===== src/rtl/aes_round_sched_if.sv =====
// Bundle between the AES round scheduler, host, key store and round engine.
// Latency: none, wires only.
// Backpressure: engine stalls the scheduler through rnd_ready; host start is only taken when idle.
interface aes_round_sched_if;
    logic         start;
    logic [127:0] pt;
    logic         busy;
    logic         done;
    logic [127:0] ct;
    logic [3:0]   key_addr;
    logic [127:0] key_data;
    logic [127:0] rnd_data;
    logic [127:0] rnd_key;
    logic         rnd_last;
    logic         rnd_rst;
    logic         rnd_ready;
    logic [127:0] rnd_out;
    logic         err;

    // scheduler side
    modport master (
        input  start, pt, key_data, rnd_ready, rnd_out,
        output busy, done, ct, key_addr, rnd_data, rnd_key, rnd_last, rnd_rst, err
    );

    // host / key store / engine side
    modport slave (
        output start, pt, key_data, rnd_ready, rnd_out,
        input  busy, done, ct, key_addr, rnd_data, rnd_key, rnd_last, rnd_rst, err
    );
endinterface


===== src/rtl/aes_round_sched.sv =====
// AES-128 block sequencer: whitening with key 0, then ROUNDS launches of a shared round engine.
// Latency: 4-cycle lead-in, (2 + engine wait) per round minus one, done one cycle after final ready.
// Backpressure: start taken only in IDLE; WAIT holds until rnd_ready (watchdog via AES_SCHED_TIMEOUT_EN).
module aes_round_sched #(
    parameter int ROUNDS  = 10,
    parameter int TIMEOUT = 16
) (
    input  logic              clk,
    input  logic              rst,
    aes_round_sched_if.master bus
);
    typedef enum logic [2:0] {IDLE, FETCH0, WHITEN, KEYW, LAUNCH, WAIT, DONE} state_t;

    localparam logic [3:0] LAST_RND = 4'(ROUNDS);

    // key_addr is 4 bits and the watchdog 5 bits; reject parameters that cannot fit
    if (ROUNDS < 1 || ROUNDS > 15) begin : g_chk_rounds
        $error("aes_round_sched: ROUNDS must be within 1..15");
    end
    if (TIMEOUT < 1 || TIMEOUT > 32) begin : g_chk_timeout
        $error("aes_round_sched: TIMEOUT must be within 1..32");
    end

    state_t       state, state_nxt;
    logic [127:0] st;
    logic [127:0] ct_q;
    logic [127:0] rnd_data_q;
    logic [127:0] rnd_key_q;
    logic [3:0]   key_addr_q;
    logic [3:0]   rcnt;
    logic         rnd_last_q;
    logic         final_rnd;
    logic         abort;
    logic         err_q;

    assign final_rnd = (rcnt == LAST_RND);

`ifdef AES_SCHED_TIMEOUT_EN
    logic [4:0] wd;

    // give up on an engine that never raises ready within TIMEOUT WAIT cycles
    assign abort = (state == WAIT) && !bus.rnd_ready && (wd == 5'(TIMEOUT - 1));

    // watchdog restarts at every launch; err is a one-cycle registered pulse in IDLE
    always_ff @(posedge clk) begin
        if (rst) begin
            wd    <= '0;
            err_q <= 1'b0;
        end else begin
            err_q <= abort;
            if (state == LAUNCH) begin
                wd <= '0;
            end else if (state == WAIT && !bus.rnd_ready) begin
                wd <= wd + 5'd1;
            end
        end
    end
`else
    assign abort = 1'b0;
    assign err_q = 1'b0;
`endif

    // state register; reset wins over a coincident start
    always_ff @(posedge clk) begin
        if (rst) begin
            state <= IDLE;
        end else begin
            state <= state_nxt;
        end
    end

    // next state and state-decoded outputs; engine is held in reset outside WAIT
    always_comb begin
        state_nxt   = state;
        bus.busy    = 1'b0;
        bus.done    = 1'b0;
        bus.rnd_rst = 1'b1;
        case (state)
            IDLE: begin
                if (bus.start) begin
                    state_nxt = FETCH0;
                end
            end
            FETCH0: begin
                bus.busy  = 1'b1;
                state_nxt = WHITEN;
            end
            WHITEN: begin
                bus.busy  = 1'b1;
                state_nxt = KEYW;
            end
            KEYW: begin
                bus.busy  = 1'b1;
                state_nxt = LAUNCH;
            end
            LAUNCH: begin
                // a leftover rnd_ready from the previous round is deliberately ignored here
                bus.busy  = 1'b1;
                state_nxt = WAIT;
            end
            WAIT: begin
                bus.busy    = 1'b1;
                bus.rnd_rst = 1'b0;
                if (bus.rnd_ready) begin
                    state_nxt = final_rnd ? DONE : KEYW;
                end else if (abort) begin
                    state_nxt = IDLE;
                end
            end
            DONE: begin
                bus.done  = 1'b1;
                state_nxt = IDLE;
            end
            default: begin
                state_nxt = IDLE;
            end
        endcase
    end

    // datapath: block state, round counter, key address and engine operand registers
    always_ff @(posedge clk) begin
        if (rst) begin
            st         <= '0;
            ct_q       <= '0;
            key_addr_q <= '0;
            rcnt       <= '0;
            rnd_data_q <= '0;
            rnd_key_q  <= '0;
            rnd_last_q <= 1'b0;
        end else begin
            case (state)
                IDLE: begin
                    if (bus.start) begin
                        st         <= bus.pt;
                        key_addr_q <= 4'd0;
                        rcnt       <= 4'd1;
                    end
                end
                WHITEN: begin
                    st         <= st ^ bus.key_data;
                    key_addr_q <= 4'd1;
                end
                LAUNCH: begin
                    rnd_data_q <= st;
                    rnd_key_q  <= bus.key_data;
                    rnd_last_q <= final_rnd;
                end
                WAIT: begin
                    if (bus.rnd_ready) begin
                        st <= bus.rnd_out;
                        if (final_rnd) begin
                            ct_q <= bus.rnd_out;
                        end else begin
                            rcnt       <= rcnt + 4'd1;
                            key_addr_q <= key_addr_q + 4'd1;
                        end
                    end
                end
                default: begin
                end
            endcase
        end
    end

    assign bus.ct       = ct_q;
    assign bus.key_addr = key_addr_q;
    assign bus.rnd_data = rnd_data_q;
    assign bus.rnd_key  = rnd_key_q;
    assign bus.rnd_last = rnd_last_q;
    assign bus.err      = err_q;
endmodule


===== src/flat_wrapper.sv =====
// flat-port wrapper written by rule: the top's interface ports become plain ports
module aes_round_sched_flat 
#(
    parameter int ROUNDS  = 10,
    parameter int TIMEOUT = 16
)
  (clk, rst, bus_start, bus_pt, bus_key_data, bus_rnd_ready, bus_rnd_out, bus_busy, bus_done, bus_ct, bus_key_addr, bus_rnd_data, bus_rnd_key, bus_rnd_last, bus_rnd_rst, bus_err);
  aes_round_sched_if bus_i ();
  input  logic clk;
  input  logic rst;
  input wire logic [$bits(bus_i.start)-1:0] bus_start;
  input wire logic [$bits(bus_i.pt)-1:0] bus_pt;
  input wire logic [$bits(bus_i.key_data)-1:0] bus_key_data;
  input wire logic [$bits(bus_i.rnd_ready)-1:0] bus_rnd_ready;
  input wire logic [$bits(bus_i.rnd_out)-1:0] bus_rnd_out;
  output wire logic [$bits(bus_i.busy)-1:0] bus_busy;
  output wire logic [$bits(bus_i.done)-1:0] bus_done;
  output wire logic [$bits(bus_i.ct)-1:0] bus_ct;
  output wire logic [$bits(bus_i.key_addr)-1:0] bus_key_addr;
  output wire logic [$bits(bus_i.rnd_data)-1:0] bus_rnd_data;
  output wire logic [$bits(bus_i.rnd_key)-1:0] bus_rnd_key;
  output wire logic [$bits(bus_i.rnd_last)-1:0] bus_rnd_last;
  output wire logic [$bits(bus_i.rnd_rst)-1:0] bus_rnd_rst;
  output wire logic [$bits(bus_i.err)-1:0] bus_err;
  assign bus_i.start = bus_start;
  assign bus_i.pt = bus_pt;
  assign bus_i.key_data = bus_key_data;
  assign bus_i.rnd_ready = bus_rnd_ready;
  assign bus_i.rnd_out = bus_rnd_out;
  assign bus_busy = bus_i.busy;
  assign bus_done = bus_i.done;
  assign bus_ct = bus_i.ct;
  assign bus_key_addr = bus_i.key_addr;
  assign bus_rnd_data = bus_i.rnd_data;
  assign bus_rnd_key = bus_i.rnd_key;
  assign bus_rnd_last = bus_i.rnd_last;
  assign bus_rnd_rst = bus_i.rnd_rst;
  assign bus_err = bus_i.err;
  aes_round_sched #(.ROUNDS(ROUNDS), .TIMEOUT(TIMEOUT)) u_core (.clk(clk), .rst(rst), .bus(bus_i));
endmodule

===== config.mk =====
export PLATFORM = asap7
export DESIGN_NAME = aes_round_sched_flat
export DESIGN_NICKNAME = d
export VERILOG_FILES = /design/src/rtl/aes_round_sched_if.sv /design/src/rtl/aes_round_sched.sv /design/src/flat_wrapper.sv
export SDC_FILE = /design/constraint.sdc
export NUM_CORES = 1
export LEC_CHECK = 0
export BUFFER_PORTS_ARGS = -buffer_cell BUFx4_ASAP7_75t_R
export CELL_PAD_IN_SITES_DETAIL_PLACEMENT = 1
export CELL_PAD_IN_SITES_GLOBAL_PLACEMENT = 2
export CORE_MARGIN = 1.2
export CORE_UTILIZATION = 35
export CORNER = BC
export CTS_CLUSTER_DIAMETER = 5
export CTS_CLUSTER_SIZE = 10
export DETAILED_ROUTE_END_ITERATION = 10
export PLACE_DENSITY_LB_ADDON = 0.15
export SKIP_LAST_GASP = 1
export SYNTH_ARGS = -nofsm -noshare
export SYNTH_HDL_FRONTEND = slang
export SYNTH_SLANG_ARGS = --single-unit

===== constraint.sdc =====
# times in ps, capacitances in fF
create_clock -name clk -period 300 [get_ports clk]
set_input_delay 60 -clock clk [delete_from_list [all_inputs] [get_ports clk]]
set_output_delay 60 -clock clk [all_outputs]
set_load 2 [all_outputs]

* Word-level counts from Yosys, hierarchy flattened *
Cells that the tools add are included.

storage, ports and cells
  register bits = 524
  bits of input ports = 388

cells by class
  add/sub/neg operators = 2
  equal/unequal tests = 10
  mux-type cells = 18
  bitwise operators = 1
  reduce and logical (&&, ||, !) cells = 9

operator list
  cell                   number
  $pmux W128 S3          1
  $mux W128              2
  $xor A128 B128 Y128    1
  $mux W4                6
  $pmux W3 S6            1
  $pmux W4 S3            1
  $eq A3 B3 Y1 const B   3
  $mux W3                3
  $add A4 B1 Y4 const B  2
  $pmux W4 S2            1
  $reduce_and A4 Y1      2
  $eq A3 B2 Y1 const B   2
  $ne A2 B2 Y1 const B   3
  $reduce_and A3 Y1      2
  $reduce_or A5 Y1       1
  $eq A4 B4 Y1 const B   1
  $eq A3 B1 Y1 const B   1
  $logic_not A3 Y1       1
  $mux W1                3
  $reduce_bool A3 Y1     1
  $reduce_and A2 Y1      1
  $reduce_bool A2 Y1     1

* Depth between registers and ports, before layout *
Gate-level depths: netlist (run 1).

  word-level depth = 4
  gate-level depth with buffers = 9

* Worst setup path after synthesis (run 1) *
Ideal clock, no wire load.

  path type = register to register
  start = register u_core.state[0]
  end = register u_core.st[106]
  library setup time = 15.4 ps
  arrival time = 194.7 ps
  data required time = 284.6 ps
  setup slack = 90.0 ps
  cell stages (with the launch flop) = 9
  path buffers = 3
  clock period less this slack = 210.0 ps
  cell sequence = DFFHQNx1 > INVx2 > AND4x2 > OR2x2 > BUFx6f > AND2x4 > BUFx3 > BUFx3 > AO32x1

on the way
  cells in the longest elaborated chain, start to end = 3
  elaborated cells between the ends (all ways) = 8
  those cells by class = 4 x eq/ne; 1 x mux; 3 x reduce/logical

ends and longest elaborated chain
  what                                                                 RTL line                source
  from (decl)                                                          aes_round_sched.sv:24   state_t state, state_nxt;
  from (signal assigned)                                               aes_round_sched.sv:68   state <= state_nxt;
  $eq A3 B3 Y1 (tied with other cells)                                 aes_round_sched.sv:131  case (state)
  $ne A2 B2 Y1 (no source line) or $reduce_bool A3 Y1 (tied branches)  -
  $reduce_and A3 Y1 (no source line)                                   -
  to (signal assigned)                                                 aes_round_sched.sv:134  st <= bus.pt;
  to (signal assigned)                                                 aes_round_sched.sv:140  st <= st ^ bus.key_data;
  to (signal assigned)                                                 aes_round_sched.sv:150  st <= bus.rnd_out;
  to (decl)                                                            aes_round_sched.sv:25   logic [127:0] st;

Parallel ways exist; a longest one is shown, timed or not.
A chain may end at the register's enable or synchronous reset.

* Worst setup path in the final report (run 1) *
  start = register u_core.state[1]
  end = output port bus_rnd_rst

on the way
  cells in the longest elaborated chain, start to end = 2

ends and longest elaborated chain
  what          RTL line               source
  $eq A3 B3 Y1  aes_round_sched.sv:78  case (state)
  $mux W1       aes_round_sched.sv:78
  to (decl)     flat_wrapper.sv:23     output wire logic [$bits(bus_i.rnd_rst)-1:0] bus_rnd_rst;

No other way between the ends.

==> results of run 1 <==
[worst min path at each step]
stage,depth (start not counted),end,slack (ps)
2_1_floorplan,2,u_core.st[127],47
3_3_place_gp,2,u_core.st[127],49
3_5_place_dp,2,u_core.st[127],49
4_1_cts,2,u_core.bus.ct[10],0.04
5_1_grt,2,u_core.bus.ct[71],0.2
6_report,2,u_core.bus.ct[122],7
[registers in the layout (all words and copies together), names as in the netlist]
| name | cells |
|---|---|
| u_core.state | 3 |
| u_core.st | 128 |
| u_core.bus.rnd_last | 1 |
| u_core.bus.key_addr | 4 |
| u_core.bus.rnd_key | 128 |
| u_core.bus.rnd_data | 128 |
| u_core.rcnt | 4 |
| u_core.bus.ct | 128 |
[power by group]
| group | internal, W | total, W | leakage, nW | switching, W |
|---|---|---|---|---|
| combinational | 0.000953 | 0.00193 | 206 | 0.000976 |
| clock | 0.00374 | 0.00528 | 41.1 | 0.00154 |
| sequential | 0.00309 | 0.00327 | 86.0 | 0.000174 |
| total | 0.00779 | 0.0105 | 333 | 0.00269 |
[worst max-delay path: cells and delay by family (launching register included)]
kind / cells / cell delay [ps]
AND/OR/NAND/NOR: 1 / 43
flip-flops: 1 / 62
buffers and inverters: 2 / 35
[through the flow]
step,area [um2],utilization (%),hold slack [ps],setup WS (ps),total power [W]
2_1_floorplan,338,-,47.2,90.0,0.00469
3_3_place_gp,414,43.4,49.1,39.6,0.00522
3_5_place_dp,414,43.4,49.5,34.9,0.00524
4_1_cts,457,47.9,0.0359,11.3,0.0105
5_1_grt,457,47.9,0.210,3.03,0.0107
6_report,457,47.9,7.49,16.6,0.0105
[kinds of logic after synthesis]
group,synth area share (%)
simple gates,7.72
buf+inv,13.0
other cells,0.0129
compound gates,34.0
flops,45.2
xor+xnor,0.0475
[final cells by class]
cell class              instances  area, um2  area share [%]
clock buffers                 138       39.2            8.58
clock inverters                26       2.71           0.594
inverters                     527       23.2            5.07
multi-input cells            1346        142            31.0
flip-flops and latches        524        153            33.5
well taps                     286       8.34            1.83
tie cells                       1     0.0437         0.00958
repair buffers                865       88.8            19.4
[synth_stat cells, types with 2 or more instances]
cell type / number / area [um2]
OA211x2: 388 / 45.3
OA21x2: 5 / 0.510
INVx2: 3 / 0.175
BUFx2: 216 / 15.7
OR3x1: 3 / 0.262
NAND2x1: 136 / 11.9
OR2x2: 129 / 11.3
NOR2x1: 6 / 0.525
OAI21x1: 131 / 15.3
AND5x1: 2 / 0.233
BUFx12f: 11 / 2.89
AND3x1: 5 / 0.437
DFFHQNx1: 524 / 153
AND2x4: 2 / 0.292
AOI211x1: 2 / 0.350
AO32x1: 256 / 29.9
AND2x2: 6 / 0.525
AOI21x1: 3 / 0.350
INVx1: 523 / 22.9
BUFx3: 15 / 1.31
OR4x1: 2 / 0.204
AO22x1: 2 / 0.262
BUFx6f: 4 / 0.583
AO21x1: 263 / 23.0
[metal layers]
metal	GRT usage [%]	part of all wire, %	vias to the layer above
M1	-	-	10600
M2	26.5	36	15900
M3	23.9	44	2002
M4	6.23	12	636
M5	5.62	7.8	10
M6	0	0.033	0
M7	0	0	-
==> metrics, run 1 <==
Netlist cell types=32; antenna cells=0; wl on M2=4440 um; Critical Path Sink=bus_rnd_rst; MaxCap Viol Count=0; clk_skew=7.41 ps; Syn Std Cell Area=338 um2; syn avg cell area=0.128 um2; ys flop type=DFFHQNx1; GR Overflow Total=0; All-Layer GR Usage=12.6%; H-tree levels=3; first-pass GRT wire length=17,300 um; R2R Path Start=u_core.state[1]; initial core utilization=35.4%; worst-margin pin slew=208 ps; Final Slew Violations=0; Clock Latency Late Sink=78 ps; CP max-delay cell=DFFHQNx1; core footprint=954 um2; DR WL M3=5410 um; Vias/cell=7.87; Setup Buffers After CTS=0; clock period minus worst slack=283 ps; CP required=240 ps; vias in the first global route=27,400; worst hold path class=input pin to flop; HP Start=bus_rnd_out[122]; fillers=6,136; worst setup path class=flop to primary output; Cells after Synth=2,645; Worst path max stage delay=62 ps; clk slew on worst S/H paths=9 ps; Final Hold Viols=0; CTS tree=done; Peak Freq=3.53 GHz; detailed placement HPWL=9010 um; Max IR drop VDD=7500 uV; worst reg-to-reg path cell count=5; Lkg Pwr=333 nW; CTS sink count=524; final period utilization=94.5%; Area growth syn-to-layout=35.2%; CTS resizes=0; R2R Setup Slk=19 ps; commonest non-fill, non-tap cells in the layout=BUFx4 (779), DFFHQNx1 (524), INVx1 (522); non-filler instance count after layout=3,713; PortBufs=779; async set or reset register ratio after synthesis=0%; outcome=completed; sequential area share after synthesis=45.2%; layout cell share with drive strength beyond 1=45.9%; Post-Route WL=12,200 um; slew margin rel.=35.0%; Worst EP arrival=223 ps; pin count of the biggest net entering global routing=94; unrepaired setup endpoints after global routing=no; clock tree buffer depth=3; Die Wd=33.5 um; number of CTS-inserted buffers=91; crit start category=flop; fin nets=3,744; cell count after placement=3,535; most common cell after layout, fill and taps aside=BUFx4; R2R Path End=u_core.st[119]; site row count=114; die area=0.00112 mm2; synth warn=1; root buf cell=BUFx8; Setup crit start=u_core.state[1]; total negative slack=0 ps; io pins=781; M4 Routed Length=1430 um; Synth Net Count=3,033; Die H=33.5 um; routed vias=29,200; DR pass1 iterations=4; initial drt markers=739; #FFs+latches synth=524; Pwr Density=22,900 mW/mm2; final setup fails=0; DRT antenna net count=0; # hold bufs at CTS=12; worst-path cell chain=AND3x4 > INVx2 > BUFx4; endpoint class of the critical path=primary output; wire per inst=3.30 um; critical path fanouts, max=10; Post-route DRC=0; gp weighted congestion=0.574
No activity file was read; power rests on OpenSTA's default activity.
==> run 2, diff against run 1 <==
--- a/config.mk
+++ b/config.mk
@@ -8,6 +8,7 @@
 export BUFFER_PORTS_ARGS = -buffer_cell BUFx4_ASAP7_75t_R
 export CELL_PAD_IN_SITES_DETAIL_PLACEMENT = 1
 export CELL_PAD_IN_SITES_GLOBAL_PLACEMENT = 2
+export CORE_ASPECT_RATIO = 0.5
 export CORE_MARGIN = 1.2
 export CORE_UTILIZATION = 35
 export CORNER = BC
==> metrics, run 2 (synthesis gave the netlist of run 1 again) <==
GR Overflow Total=0; Max IR drop VDD=5920 uV; endpoint class of the critical path=primary output; HP Start=bus_rnd_out[113]; die area=0.00113 mm2; final setup fails=0; Clock Latency Late Sink=73 ps; clk slew on worst S/H paths=10 ps; worst hold path class=input pin to flop; Final Hold Viols=0; Vias/cell=7.99; non-filler instance count after layout=3,526; fin nets=3,701; CP required=240 ps; io pins=781; cell count after placement=3,444; fin area=439 um2; Area growth syn-to-layout=30.0%; clk_skew=8.24 ps; DR pass1 iterations=4; Die Wd=46.3 um; CTS sink count=524; number of CTS-inserted buffers=60; Lkg Pwr=319 nW; DRT antenna net count=0; root buf cell=BUFx16f; initial core utilization=35.7%; R2R Path End=u_core.st[91]; site row count=80; worst reg-to-reg path cell count=6; commonest non-fill, non-tap cells in the layout=BUFx4 (779), DFFHQNx1 (524), INVx1 (522); All-Layer GR Usage=12.2%; total negative slack=0 ps; final period utilization=95.5%; pin count of the biggest net entering global routing=124; clock tree buffer depth=3; first-pass GRT wire length=16,800 um; antenna cells=0; initial drt markers=682; R2R Setup Slk=14 ps; MaxCap Viol Count=0; Die H=24.4 um; wire per inst=3.38 um; H-tree levels=2; Placed Area=411 um2; Peak Freq=3.49 GHz; most common cell after layout, fill and taps aside=BUFx4; Post-route DRC=0; unrepaired setup endpoints after global routing=no; outcome=completed; layout cell share with drive strength beyond 1=44.2%; Worst Setup Slack, final=13.4 ps; gp weighted congestion=0.563; hold endpoint=u_core.bus.ct[113]; Pwr Density=20,600 mW/mm2; depth of the worst hold-timing path=2; routed vias=28,200; worst setup path class=flop to primary output; slew margin rel.=30.7%; PortBufs=779; crit start category=flop; R2R Path Start=u_core.state[1]; clock period minus worst slack=287 ps; Post-Route WL=11,900 um; pre-CTS WS=41.8 ps; CTS tree=done; Hold Slack=11.0 ps; Final Slew Violations=0; vias in the first global route=26,600; worst-margin pin slew=222 ps; Worst EP arrival=227 ps; critical path fanouts, max=17; core footprint=947 um2; detailed placement HPWL=8530 um
## run 2: report_power, final
part / leakage (nW) / internal (W) / switching, W
sequential: 86.0 / 0.00308 / 0.000172
clock: 28.5 / 0.00277 / 0.00115
combinational: 204 / 0.000935 / 0.000959
## run 2: worst max-delay path, cell delays in order (launching register included)
cell and delay (ps):
DFFHQNx1 63, AND3x4 45, INVx2 18, BUFx4 24
## run 2: per-stage QoR
step                      total power (W)  utilization (%)
final                             0.00907             46.4
after global routing              0.00930             46.4
after CTS                         0.00911             46.4
after detailed placement          0.00522             43.4
after global placement            0.00520             43.4
after floorplan                   0.00469                -
## run 2: worst max-delay path by stage
| stage | from | end | slack, ps | depth (start not counted) |
|---|---|---|---|---|
| 6_report | u_core.state[1] | bus_rnd_rst | 13 | 3 |
| 3_5_place_dp | bus_rnd_ready | u_core.st[45] | 42 | 6 |
| 5_1_grt | u_core.state[1] | bus_rnd_rst | 4 | 3 |
| 2_1_floorplan | u_core.state[0] | u_core.st[106] | 90 | 8 |
| 3_3_place_gp | bus_rnd_ready | u_core.st[126] | 42 | 6 |
| 4_1_cts | u_core.state[1] | bus_rnd_rst | 8 | 3 |
## run 2: layer usage
metal  wire length, um  vias up  GRT usage (%)
M3                5610     1652           24.9
M7                   0        -              0
M5                1420        8           8.07
M1                   -    10500              -
M2                4050    15200           23.2
M6                   0        0              0
M4                 821      843           3.69
## run 2: layout make-up
cell class / instances / area, um2
Tap cell: 201 / 5.86
Fill cell: 6012 / 508
Inverter: 527 / 23.2
Tie cell: 1 / 0.0437
Multi-Input combinational cell: 1346 / 142
Timing Repair Buffer: 853 / 88.0
Clock buffer: 73 / 27.7
Sequential cell: 524 / 153
Clock inverter: 1 / 0.0729
## run 2: timing repair
item	in CTS	in global routing
endpoints found under the hold margin	9	0
gates resized for setup	0	0
setup buffers	0	0
hold buffers	8	0
